### config.mk
export PLATFORM = ihp-sg13g2
export DESIGN_NAME = svc_rv_dbg_host
export DESIGN_NICKNAME = d
export VERILOG_FILES = /design/src/rtl/svc_rv_dbg_pkg.sv /design/src/rtl/svc_rv_dbg_host_ser.sv /design/src/rtl/svc_rv_dbg_host.sv
export SDC_FILE = /design/constraint.sdc
export NUM_CORES = 1
export LEC_CHECK = 0
export ABC_AREA = 1
export ABC_CLOCK_PERIOD_IN_PS = 1500
export BUFFER_PORTS_ARGS = -buffer_cell sg13g2_buf_2
export CAP_MARGIN = 5
export CELL_PAD_IN_SITES_DETAIL_PLACEMENT = 0
export CELL_PAD_IN_SITES_GLOBAL_PLACEMENT = 1
export CORE_MARGIN = 20
export CORE_UTILIZATION = 44
export DETAILED_ROUTE_END_ITERATION = 8
export GPL_ROUTABILITY_DRIVEN = 0
export GPL_TIMING_DRIVEN = 0
export PLACE_DENSITY = 0.94
export SKIP_LAST_GASP = 1
export SYNTH_ARGS = -nofsm -noshare
export SYNTH_HDL_FRONTEND = slang
export SYNTH_SLANG_ARGS = --single-unit
### constraint.sdc
create_clock -name clk -period 1.5 [get_ports clk]
set_input_delay 0.3 -clock clk [delete_from_list [all_inputs] [get_ports clk]]
set_output_delay 0.3 -clock clk [all_outputs]
set_load 0.1 [all_outputs]
### src/rtl/svc_rv_dbg_pkg.sv
// Shared definitions for the RISC-V debug-bridge UART protocol: opcodes,
// acknowledge byte, frame geometry, CTRL bit positions and status codes.
package svc_rv_dbg_pkg;

  localparam logic [7:0] OP_WRITE = 8'h01;
  localparam logic [7:0] OP_CTRL  = 8'h02;
  localparam logic [7:0] ACK_OK   = 8'h06;

  localparam int FRAME_LEN      = 9;
  localparam int CTRL_STALL_BIT = 0;
  localparam int CTRL_RESET_BIT = 1;

  typedef enum logic [1:0] {
    ST_OK      = 2'd0,
    ST_NAK     = 2'd1,
    ST_TIMEOUT = 2'd2
  } dbg_status_t;

  typedef enum logic [1:0] {
    HOST_IDLE     = 2'd0,
    HOST_SEND     = 2'd1,
    HOST_WAIT_ACK = 2'd2,
    HOST_RESP     = 2'd3
  } host_state_t;

  // Any byte other than the OK code counts as a negative acknowledge.
  function automatic dbg_status_t ack_to_status(input logic [7:0] ack);
    dbg_status_t st;
    if (ack == ACK_OK) begin
      st = ST_OK;
    end else begin
      st = ST_NAK;
    end
    return st;
  endfunction

endpackage

### src/rtl/svc_rv_dbg_host_ser.sv
// 9-byte frame serializer for svc_rv_dbg_host. Holds the latched command
// as {data, addr} behind the current byte and shifts one byte out per
// accepted transfer. The current byte is a register, so it stays stable
// while the consumer stalls.
module svc_rv_dbg_host_ser
  import svc_rv_dbg_pkg::*;
(
  input  logic        clk,
  input  logic        rst_n,
  input  logic        i_load,
  input  logic [7:0]  i_op,
  input  logic [31:0] i_addr,
  input  logic [31:0] i_data,
  input  logic        i_advance,
  output logic [7:0]  o_byte,
  output logic        o_last
);

  localparam logic [3:0] LAST_IDX = 4'(FRAME_LEN - 1);

  logic [7:0]  r_byte;
  logic [63:0] r_rest;
  logic [3:0]  r_idx;

  // Load a new frame, or step to the next byte on each accepted transfer.
  always_ff @(posedge clk or negedge rst_n) begin
    if (!rst_n) begin
      r_byte <= 8'h00;
      r_rest <= 64'h0;
      r_idx  <= 4'd0;
    end else if (i_load) begin
      r_byte <= i_op;
      r_rest <= {i_data, i_addr};
      r_idx  <= 4'd0;
    end else if (i_advance) begin
      if (r_idx == LAST_IDX) begin
        // Frame done: idle the byte lane and keep the index pinned at 8.
        r_byte <= 8'h00;
        r_rest <= 64'h0;
        r_idx  <= LAST_IDX;
      end else begin
        r_byte <= r_rest[7:0];
        r_rest <= {8'h00, r_rest[63:8]};
        r_idx  <= r_idx + 4'd1;
      end
    end else begin
      r_byte <= r_byte;
      r_rest <= r_rest;
      r_idx  <= r_idx;
    end
  end

  assign o_byte = r_byte;
  assign o_last = (r_idx == LAST_IDX);

endmodule

### src/rtl/svc_rv_dbg_host.sv
// Debug-bridge host: turns word-level debug commands into 9-byte UART
// frames, then waits for the bridge's 1-byte acknowledge and reports a
// status. Optional feature macro: SVC_RV_DBG_HOST_TIMEOUT_EN builds the
// ack timeout counter (ACK_TIMEOUT cycles, must be >= 2); without it the
// host waits for the ack indefinitely.
module svc_rv_dbg_host #(
  parameter int ACK_TIMEOUT = 1_000_000
) (
  input  logic        clk,
  input  logic        rst_n,
  input  logic        i_cmd_valid,
  output logic        o_cmd_ready,
  input  logic [7:0]  i_cmd_op,
  input  logic [31:0] i_cmd_addr,
  input  logic [31:0] i_cmd_data,
  output logic        o_rsp_valid,
  input  logic        i_rsp_ready,
  output logic [1:0]  o_rsp_status,
  output logic        o_utx_valid,
  output logic [7:0]  o_utx_data,
  input  logic        i_utx_ready,
  input  logic        i_urx_valid,
  input  logic [7:0]  i_urx_data,
  output logic        o_urx_ready,
  output logic        o_busy
);

  import svc_rv_dbg_pkg::*;

  host_state_t r_state;
  host_state_t w_state_nxt;
  dbg_status_t r_status;
  dbg_status_t w_status_nxt;
  logic        w_load;
  logic        w_advance;
  logic        w_enter_wait;
  logic        w_timeout;
  logic        w_last;
  logic [7:0]  w_byte;

  svc_rv_dbg_host_ser u_ser (
    .clk       (clk),
    .rst_n     (rst_n),
    .i_load    (w_load),
    .i_op      (i_cmd_op),
    .i_addr    (i_cmd_addr),
    .i_data    (i_cmd_data),
    .i_advance (w_advance),
    .o_byte    (w_byte),
    .o_last    (w_last)
  );

`ifdef SVC_RV_DBG_HOST_TIMEOUT_EN
  localparam int CNT_W = (ACK_TIMEOUT > 1) ? $clog2(ACK_TIMEOUT) : 1;
  localparam logic [CNT_W-1:0] CNT_LAST = CNT_W'(ACK_TIMEOUT - 1);

  logic [CNT_W-1:0] r_cnt;

  // Count cycles spent in WAIT_ACK; cleared on every entry to that state.
  always_ff @(posedge clk or negedge rst_n) begin
    if (!rst_n) begin
      r_cnt <= CNT_W'(0);
    end else if (w_enter_wait) begin
      r_cnt <= CNT_W'(0);
    end else if ((r_state == HOST_WAIT_ACK) && (r_cnt != CNT_LAST)) begin
      r_cnt <= r_cnt + CNT_W'(1);
    end else begin
      r_cnt <= r_cnt;
    end
  end

  assign w_timeout = (r_state == HOST_WAIT_ACK) && (r_cnt == CNT_LAST);
`else
  logic w_unused_timeout;
  assign w_unused_timeout = (ACK_TIMEOUT > 1);
  assign w_timeout        = 1'b0;
`endif

  // State and latched response status.
  always_ff @(posedge clk or negedge rst_n) begin
    if (!rst_n) begin
      r_state  <= HOST_IDLE;
      r_status <= ST_OK;
    end else begin
      r_state  <= w_state_nxt;
      r_status <= w_status_nxt;
    end
  end

  // Next-state, status update and serializer control.
  always_comb begin
    w_state_nxt  = r_state;
    w_status_nxt = r_status;
    w_load       = 1'b0;
    w_advance    = 1'b0;
    w_enter_wait = 1'b0;
    case (r_state)
      HOST_IDLE: begin
        // Stray rx bytes are accepted here (urx_ready=1) and dropped.
        if (i_cmd_valid) begin
          w_load      = 1'b1;
          w_state_nxt = HOST_SEND;
        end else begin
          w_state_nxt = HOST_IDLE;
        end
      end
      HOST_SEND: begin
        if (i_utx_ready) begin
          w_advance = 1'b1;
          if (w_last) begin
            w_enter_wait = 1'b1;
            w_state_nxt  = HOST_WAIT_ACK;
          end else begin
            w_state_nxt = HOST_SEND;
          end
        end else begin
          w_state_nxt = HOST_SEND;
        end
      end
      HOST_WAIT_ACK: begin
        // Ack is checked first so it wins over a same-cycle timeout.
        if (i_urx_valid) begin
          w_status_nxt = ack_to_status(i_urx_data);
          w_state_nxt  = HOST_RESP;
        end else if (w_timeout) begin
          w_status_nxt = ST_TIMEOUT;
          w_state_nxt  = HOST_RESP;
        end else begin
          w_state_nxt = HOST_WAIT_ACK;
        end
      end
      HOST_RESP: begin
        if (i_rsp_ready) begin
          w_state_nxt = HOST_IDLE;
        end else begin
          w_state_nxt = HOST_RESP;
        end
      end
      default: begin
        w_state_nxt = HOST_IDLE;
      end
    endcase
  end

  // Handshake outputs are decoded from the state register only.
  assign o_cmd_ready  = (r_state == HOST_IDLE);
  assign o_utx_valid  = (r_state == HOST_SEND);
  assign o_utx_data   = w_byte;
  assign o_urx_ready  = (r_state == HOST_IDLE) || (r_state == HOST_WAIT_ACK);
  assign o_rsp_valid  = (r_state == HOST_RESP);
  assign o_rsp_status = r_status;
  assign o_busy       = (r_state != HOST_IDLE);

endmodule

==> metrics, run 1 <==
Finished Cell Area=9900 um^2; Area contributors post-synth=dfrbpq_1 (47%), nand2_1 (30%), nor2_1 (11%); clock sink total=79; final WL=17700 um; Die H=177 um; Metal2 Wirelength=9230 um; Hold-fix buffers, CTS=0; Yosys reg bits=79; internal power=5.96 mW; Synth Net Count=727; most frequent cells after synthesis=nand2_1 (341), nor2_1 (121), dfrbpq_1 (79); clock skew=0.00752 ns; clock network fraction of total power=0.156; status=complete, but fails checks; dominant synthesized flop cell=dfrbpq_1; vias in the first global route=4482; Cells after Synth=641; Startpoint Class=flip-flop; Worst Path Required=1.70 ns; DIE WIDTH=177 um; post-DP HPWL=14600 um; crit path max fanout=8; sw frac=0.316; Final min period=1.39 ns; setup violators final=0; core area=18000 um^2; Routed Antenna Nets=0; Mapped Area=8230 um^2; Clk Latency, worst-skew pair=0.34 ns; Site Rows=35; CP Class=flip-flop to flip-flop; uppermost routed layer=Metal4; CTS clock-pin slew for the worst setup and hold paths=0.03 ns; DR WL Metal4=275 um; mean post-synth cell area=12.8 um^2; failing checks=max-fanout violations; Final Hold Fails=0; max-slew violations=0; Tapcells=0; router iterations before antenna repair=4; Reg power frac=0.501; area leader, netlist=dfrbpq_1; Diodes inserted=0; Root Driver=buf_4; depth of the CTS H-tree=4; initial detailed-routing violation count=177; combinational share of power=0.343; Max-slew headroom=0.901; DR WL/cell=22.0 um; WL Metal3=8240 um; Vias/cell=5.23; RSZ-0062 raised after global routing=false; GRT Total Usage=0.0791; Placed Area=9480 um^2; nets@finish=895; worst-case vdd ir drop=0.0113 V; most common cell in the netlist=nand2_1; fraction of layout cells with a size suffix above 1=0.213; Area Growth Syn to Fin=20.4%; DRC violations left=0; Starting Density=0.456; CTS tree=built; Power Dens Cells=879 nW/um^2; largest net degree at the start of global routing=17; P_leak=549 nW; CTS Buf Count=17; first-pass GRT wire length=27800 um; PnR Total Power=8.70 mW; pre-CTS setup slack=-0.142 ns; hold crit path type=input port to flip-flop; post-route setup slack=0.107 ns; Slew @ Worst Pin=0.248 ns; Psw=2.75 mW; Warnings, synthesis=1; Netlist cell types=22; Synth top area share=0.470; Crit path arrival time=1.59 ns; via count=4225; # IOs=101; setup TNS=0 ns; Port Buffers=99; pins over their fanout limit=1; Filler cells=1099; max frequency=718 MHz; max cap viols=0; die area=31200 um^2; GRT overflow=0; register area share after synthesis=0.470; Final Cycle Share=0.929; CTS Buffer Depth=2; hold_ws=0.127 ns; Critical Path End Type=flip-flop; initial antenna violation count=0
metrics by stage:
step / cells / util
final: 808 / 0.549
after floorplan: 641 / -
after CTS: 807 / 0.548
after global routing: 808 / 0.549
after global placement: 740 / 0.506
after detailed placement: 789 / 0.526
worst max-delay path, cell delays in order (launching register included):
cell and delay [ns]:
dfrbpq_1 0.23, nor2_2 0.08, nand2_1 0.05, buf_4 0.12, buf_4 0.11, buf_2 0.15
buf_2 0.13, buf_1 0.17, o21ai_1 0.08, nand3b_1 0.12
layout by cell type, fill, tap and decap left out:
cell      count
a21oi_1       2
a22oi_1       1
buf_1        50
buf_2       117
buf_4        18
buf_8        19
dfrbpq_1     79
inv_1        17
inv_2         1
inv_4         1
nand2_1     341
nand2_2       2
nand2b_1      3
nand3_1       4
nand3b_1      2
nand4_1       1
nor2_1      121
nor2_2       14
nor2b_1       1
nor3_1        1
o21ai_1      12
tielo         1
sequential cells by signal (all words and copies together) (netlist names):
register	flops
u_ser.r_rest	64
u_ser.o_byte	8
o_rsp_status	1
u_ser.r_idx	4
r_state	2
logic make-up after synthesis:
| group | share of synthesized area |
|---|---|
| AOI/OAI and AO/OA | 0.0168 |
| buffers and inverters | 0.0690 |
| other | 0.000882 |
| and+or+nand+nor | 0.443 |
| DFF | 0.470 |
final timing paths:
check	from	endpoint	slack, ns	cells past startpoint
min in group asynchronous	rst_n	u_ser.r_rest[47]	0.32	2
setup / recovery	r_state[1]	r_state[0]	0.11	9
hold reg to reg	u_ser.r_rest[35]	u_ser.r_rest[35]	0.29	2
max in group asynchronous	rst_n	u_ser.r_rest[28]	0.60	4
setup reg to reg	r_state[1]	r_state[0]	0.11	9
hold / removal	i_cmd_data[26]	u_ser.r_rest[58]	0.13	3
area by class of cell:
| type | count | area [um^2] | area share |
|---|---|---|---|
| Timing Repair Buffer | 149 | 1280 | 0.129 |
| Multi-Input combinational cell | 505 | 3780 | 0.382 |
| Clock buffer | 17 | 392 | 0.0396 |
| Clock inverter | 1 | 5.44 | 0.000550 |
| Sequential cell | 79 | 3870 | 0.391 |
| Buffer | 38 | 463 | 0.0467 |
| Tie cell | 1 | 7.26 | 0.000733 |
| Inverter | 18 | 105 | 0.0106 |
per-layer routing:
layer,track usage,up-vias
Metal1,-,2329
Metal3,0.132,58
Metal4,0,0
Metal5,0,-
Metal2,0.191,1838
repair_timing:
| item | CTS | global route |
|---|---|---|
| pin swaps | 0 | 1 |
| resized for setup | 2 | 6 |
| setup buffers | 0 | 0 |
| setup endpoints to repair | 39 | 37 |
power groups by stage:
stage	clock network (mW)	registers (mW)	logic (mW)
final	1.35	4.36	2.98
after floorplan	0	4.65	1.84
after global routing	1.47	4.42	3.34
after detailed placement	0	4.40	2.98
after global placement	0	4.38	2.80
after CTS	1.38	4.37	3.00
Note: power is estimated with default switching activity, not from simulation.
==> run 2: changes to the inputs <==
Settings changed: ABC_AREA 1 to unset, PLACE_DENSITY 0.94 to 0.92.
==> run 2 against run 1 <==
Net effect:
- the flow still finishes with violations (max-fanout violations)
- sequential power rose by 2%
- hold slack gained 0.056 ns
- register-to-register slack improved by 0.02 ns
- clock skew fell by 0.0032 ns
- combinational power decreased by 4%
- synthesized cell count decreased by 44%
- final cell count is 36% lower
- count of clock-buffer cells in the layout unchanged
- clock power hardly changed
- global-route usage is essentially flat
- non-clock buffer count decreased by 12
- largest power group unchanged
- highest routed layer unchanged
==> metrics, run 2 <==
pins over their fanout limit=1 (unchanged); Slew @ Worst Pin=0.255 ns (+0.00687 ns); Site Rows=32 (-8.6%); Reg with most FFs=u_ser.r_rest; area leader, netlist=dfrbpq_1; Cells after Synth=360 (-44%); DRC violations left=0 (unchanged); core area=15000 um^2 (-17%); Metal4 usage=0.00169 (+0.00169); nets@finish=608 (-32%); Root Driver=buf_4; Netlist cell types=24 (+9.1%); Mapped Area=6870 um^2 (-17%); RSZ-0062 raised after global routing=false; die area=27200 um^2 (-13%); initial detailed-routing violation count=188 (+6.2%); router iterations before antenna repair=4 (unchanged); largest net degree at the start of global routing=17 (unchanged); Routed Antenna Nets=0 (unchanged); GRT Total Usage=0.0793 (+0.000194); Finished Cell Area=8510 um^2 (-14%); DIE WIDTH=165 um (-6.7%); CP Class=flip-flop to flip-flop; Starting Density=0.457 (about the same); clock sink total=79 (unchanged); hold crit path type=input port to flip-flop; # IOs=101 (unchanged); mean post-synth cell area=19.1 um^2 (+49%); final WL=15700 um (-12%); via count=3235 (-23%); first-pass GRT wire length=23800 um (-15%); setup violators final=0 (unchanged); dominant synthesized flop cell=dfrbpq_1; Port Buffers=99 (unchanged); Warnings, synthesis=1 (unchanged); CTS Buf Count=17 (unchanged); Placed Area=8080 um^2 (-15%); Placed Cells=503 (-36%); Metal2 global-route usage=0.190 (-0.000773); most common cell in the netlist=dfrbpq_1; vias in the first global route=3477 (-22%); fraction of layout cells with a size suffix above 1=0.298 (+0.0846); Critical Path End Type=flip-flop; max cap viols=0 (unchanged); CTS clock-pin slew for the worst setup and hold paths=0.03 ns (about the same); DR WL/cell=30.0 um (+37%); Synth top area share=0.564 (+0.0932); Die H=165 um (-6.7%); Yosys reg bits=79 (unchanged); register area share after synthesis=0.564 (+0.0932); crit path max fanout=8 (unchanged); Final Hold Fails=0 (unchanged); Clk Latency, worst-skew pair=0.33 ns (about the same); Startpoint Class=flip-flop; max frequency=729 MHz (+1.5%); Max-slew headroom=0.898 (-0.00274); clock skew=0.00437 ns (-0.00315 ns); CTS Buffer Depth=2 (unchanged); Power Dens Cells=1020 nW/um^2 (+16%); status=complete, but fails checks; commonest non-fill, non-tap cell in the layout=buf_2; Worst Path Required=1.70 ns (about the same); fin cells=521 (-36%); GR peak layer=Metal2; PnR Total Power=8.65 mW (-0.58%); depth of the CTS H-tree=4 (unchanged); Final min period=1.37 ns (-0.0206 ns); post-DP HPWL=12800 um (-12%); Synth Net Count=446 (-39%); Vias/cell=6.21 (+19%); setup TNS=0 ns (unchanged); worst-case vdd ir drop=0.00858 V (-24%); GRT overflow=0 (unchanged); initial antenna violation count=0 (unchanged); hold_ws=0.183 ns (+0.0560 ns); P_leak=463 nW (-16%); Tapcells=0 (unchanged); Metal3 usage=0.132 (-0.000230); max-slew violations=0 (unchanged); CTS tree=built; max reg flops=64 (unchanged); Diodes inserted=0 (unchanged); Area contributors post-synth=dfrbpq_1 (56%), a221oi_1 (14%), a21oi_1 (8.6%); Final Cycle Share=0.915 (-0.0137); Area Growth Syn to Fin=23.9%; Hold-fix buffers, CTS=0 (unchanged); failing checks=max-fanout violations; Crit path arrival time=1.57 ns (-0.02 ns); most frequent cells in the layout=buf_2 (118), dfrbpq_1 (78), inv_1 (70), a21oi_1 (65), a221oi_1 (64); most frequent cells after synthesis=dfrbpq_1 (79), inv_1 (69), a21oi_1 (65)
-- run 2: cell types whose count changed in the layout (fill, tap and decap cells not counted), moves of 13 or more --
cell      change
nand2_1     -339
nor2_1      -113
a221oi_1     +64
a21oi_1      +63
inv_1        +53
nor2_2       -13
-- run 2: per-layer routing --
layer	vias to the layer above	routed length, um
Metal2	1483	7900
Metal5	-	0
Metal1	1680	-
Metal4	0	379
Metal3	72	7380
-- run 2: timing repair --
item,CTS,global route
setup buffers,0,0
pin swaps,0,1
endpoints found under the setup margin,34,52
resized for setup,2,9
-- run 2: final cells by class --
cell class                      count  area, um^2
Fill cell                         846        6530
Sequential cell                    79        3870
Multi-Input combinational cell    179        2040
Timing Repair Buffer              143        1240
Buffer                             32         570
Clock buffer                       17         392
Inverter                           69         376
Tie cell                            1        7.26
Clock inverter                      1        5.44
-- run 2: power by group --
part | internal (mW) | switching [mW]
registers | 4.11 | 0.327
logic | 1.08 | 1.80
clock network | 0.805 | 0.537
total | 5.99 | 2.66
-- run 2: per-stage QoR --
step	setup WS, ns	util
after floorplan	-0.0453	-
after global placement	-0.0195	0.516
after detailed placement	-0.221	0.538
after CTS	0.00236	0.565
after global routing	0.0222	0.566
final	0.128	0.566
-- run 2: cell families after synthesis --
group           after synthesis  share of synthesized area
flops                        79                      0.564
other cells                   1                    0.00106
simple gates                 32                     0.0410
mux                           3                    0.00793
compound gates              141                      0.243
buf+inv                     101                      0.138
xor+xnor                      3                    0.00634
-- run 2: worst max-delay path, cell delays in order, from the launching register on --
cell and delay (ns):
dfrbpq_1 0.22, nor2_2 0.12, and2_1 0.13, buf_8 0.08, buf_16 0.07, buf_4 0.16, buf_16 0.10, buf_2 0.12
a221oi_1 0.14, a21oi_1 0.10
-- run 2: worst paths after layout --
| path | from | to | slack (ns) | cells past startpoint |
|---|---|---|---|---|
| max reg2reg | r_state[0] | u_ser.r_rest[7] | 0.13 | 9 |
| min in group asynchronous | rst_n | u_ser.r_rest[47] | 0.34 | 2 |
| min | i_cmd_addr[16] | u_ser.r_rest[16] | 0.18 | 3 |
| max in group asynchronous | rst_n | u_ser.r_rest[18] | 0.61 | 4 |
| max | r_state[0] | u_ser.r_rest[7] | 0.13 | 9 |
| min reg2reg | u_ser.o_byte[6] | u_ser.o_byte[6] | 0.29 | 2 |
==> run 3: changes to the inputs <==
Settings changed: ABC_CLOCK_PERIOD_IN_PS 1500 to unset, RECOVER_POWER set to 25.
==> run 3 against run 2 <==
Net effect:
- the flow still finishes with violations (max-fanout violations)
- via count did not move
- clock skew stayed put
- sequential share of layout area hardly changed
- non-clock buffer count stayed put
- routed wire length hardly changed
- setup slack unchanged
- flip-flop and latch count unchanged
- register-to-register slack is essentially flat
- first-iteration DRC count stayed put
==> metrics, run 3 (synthesis results as in run 2) <==
status=complete, but fails checks; failing checks=max-fanout violations; clock skew=0.00437 ns (unchanged); Placed Cells=503 (unchanged); via count=3235 (unchanged); CTS clock-pin slew for the worst setup and hold paths=0.03 ns (about the same); P_leak=463 nW (about the same); Die H=165 um (unchanged); Site Rows=32 (unchanged); Vias/cell=6.21 (unchanged); Filler cells=847 (+0.12%); Crit path arrival time=1.57 ns (about the same); first-pass GRT wire length=23800 um (unchanged); Tapcells=0 (unchanged); vias in the first global route=3477 (unchanged); RSZ-0062 raised after global routing=false; fraction of layout cells with a size suffix above 1=0.296 (-0.00192); Placed Area=8080 um^2 (unchanged); crit-path cells=nor2_2, and2_1, buf_8, buf_16, buf_4, buf_16, buf_2, a221oi_1, a21oi_1; Area Growth Syn to Fin=23.8% (about the same); R2R depth=9 (unchanged); Finished Cell Area=8500 um^2 (about the same); Final Hold Fails=0 (unchanged); DR WL/cell=30.0 um (about the same); Root Driver=buf_4; CTS tree=built; r2r startpoint=r_state[0]; router iterations before antenna repair=4 (unchanged); commonest non-fill, non-tap cell in the layout=buf_2; max reg flops=64 (unchanged); Hold-fix buffers, CTS=0 (unchanged); Diodes inserted=0 (unchanged); Final Cycle Share=0.915 (unchanged); Slew @ Worst Pin=0.255 ns (+0.0000377 ns); post-DP HPWL=12800 um (unchanged); Critical Path End Type=flip-flop; Port Buffers=99 (unchanged); GRT overflow=0 (unchanged); max frequency=729 MHz (unchanged); GRT Total Usage=0.0793 (unchanged); Starting Density=0.457 (unchanged); clock sink total=79 (unchanged); worst reg2reg setup slack=0.13 ns (about the same); Layout Utilization=0.566 (about the same); initial antenna violation count=0 (unchanged); setup violators final=0 (unchanged); hold crit path type=input port to flip-flop; Reg with most FFs=u_ser.r_rest; DRC violations left=0 (unchanged); max cap viols=0 (unchanged); initial detailed-routing violation count=188 (unchanged); # IOs=101 (unchanged); core area=15000 um^2 (unchanged); nets@finish=608 (unchanged); largest net degree at the start of global routing=17 (unchanged); worst setup path endpoint=u_ser.r_rest[7]; fin cells=521 (unchanged); cell repeated most along the worst path=buf_16; DIE WIDTH=165 um (unchanged); Clk Latency, worst-skew pair=0.33 ns (about the same); final WL=15700 um (about the same); Power Dens Cells=1020 nW/um^2 (about the same); Max-slew headroom=0.898 (about the same); crit path max fanout=8 (unchanged); Startpoint Class=flip-flop; CTS Buf Count=17 (unchanged); Worst Path Required=1.70 ns (about the same); CP Class=flip-flop to flip-flop; Routed Antenna Nets=0 (unchanged); worst-case vdd ir drop=0.00858 V (unchanged); pins over their fanout limit=1 (unchanged); Final min period=1.37 ns (unchanged); depth of the CTS H-tree=4 (unchanged); die area=27200 um^2 (unchanged); CTS Buffer Depth=2 (unchanged); Critical path origin=r_state[0]; critical path's slowest cell=dfrbpq_1; most frequent cells in the layout=buf_2 (117), dfrbpq_1 (78), inv_1 (70), a21oi_1 (65), a221oi_1 (64); worst r2r dst=u_ser.r_rest[7]; PnR Total Power=8.65 mW (about the same); Crit path largest cell delay=0.22 ns (about the same); max-slew violations=0 (unchanged)
==> run 3: metal layers <==
metal | part of all wire | wire [um] | global-route usage | up-vias
Metal5 | 0 | 0 | 0 | -
Metal3 | 0.47 | 7380 | 0.132 | 70
Metal4 | 0.024 | 376 | 0.00169 | 0
Metal2 | 0.50 | 7900 | 0.190 | 1485
Metal1 | - | - | - | 1680
==> run 3: final cells by class <==
class,count,area (um^2),share of cell area
sequential,79,3870,0.455
multi-input combinational,179,2040,0.240
timing repair buffer,143,1240,0.146
buffer,32,570,0.0670
clock buffer,17,392,0.0461
inverter,69,376,0.0442
tie,1,7.26,0.000853
clock inverter,1,5.44,0.000640
==> run 3: critical path: cells and delay by family (launching register included) <==
| family | cells | cell delay [ns] |
|---|---|---|
| and+or+nand+nor | 2 | 0.25 |
| buffers and inverters | 5 | 0.53 |
| AOI/OAI and AO/OA | 2 | 0.24 |
| DFF | 1 | 0.22 |
==> run 3: timing repair <==
item / CTS / global route
gates resized for setup: 2 / 9
setup buffers: 0 / 0
pin swaps: 0 / 1
setup endpoints to repair: 34 / 52
==> run 3: worst min path at each step <==
stage / cells after the start / slack (ns) / end / startpoint
2_1_floorplan: 2 / 0.27 / u_ser.r_rest[34] / u_ser.r_rest[34]
3_3_place_gp: 2 / 0.28 / u_ser.r_rest[25] / u_ser.r_rest[25]
3_5_place_dp: 2 / 0.28 / u_ser.r_rest[23] / u_ser.r_rest[23]
4_1_cts: 3 / 0.17 / u_ser.o_byte[4] / i_cmd_op[4]
5_1_grt: 3 / 0.16 / u_ser.r_rest[50] / i_cmd_data[18]
6_report: 3 / 0.18 / u_ser.r_rest[16] / i_cmd_addr[16]
==> run 3: metrics by stage <==
stage	setup slack [ns]	setup TNS, ns	hold slack (ns)
final	0.128	0	0.183
after global routing	0.0222	0	0.163
after CTS	0.00236	0	0.174
after detailed placement	-0.221	-6.10	0.280
after global placement	-0.0195	-0.492	0.276
after floorplan	-0.0453	-0.0906	0.267
==> run 3: where the power goes <==
part / total [mW] / internal, mW / switching, mW
Clock: 1.34 / 0.805 / 0.537
Combinational: 2.87 / 1.07 / 1.80
Sequential: 4.44 / 4.11 / 0.327
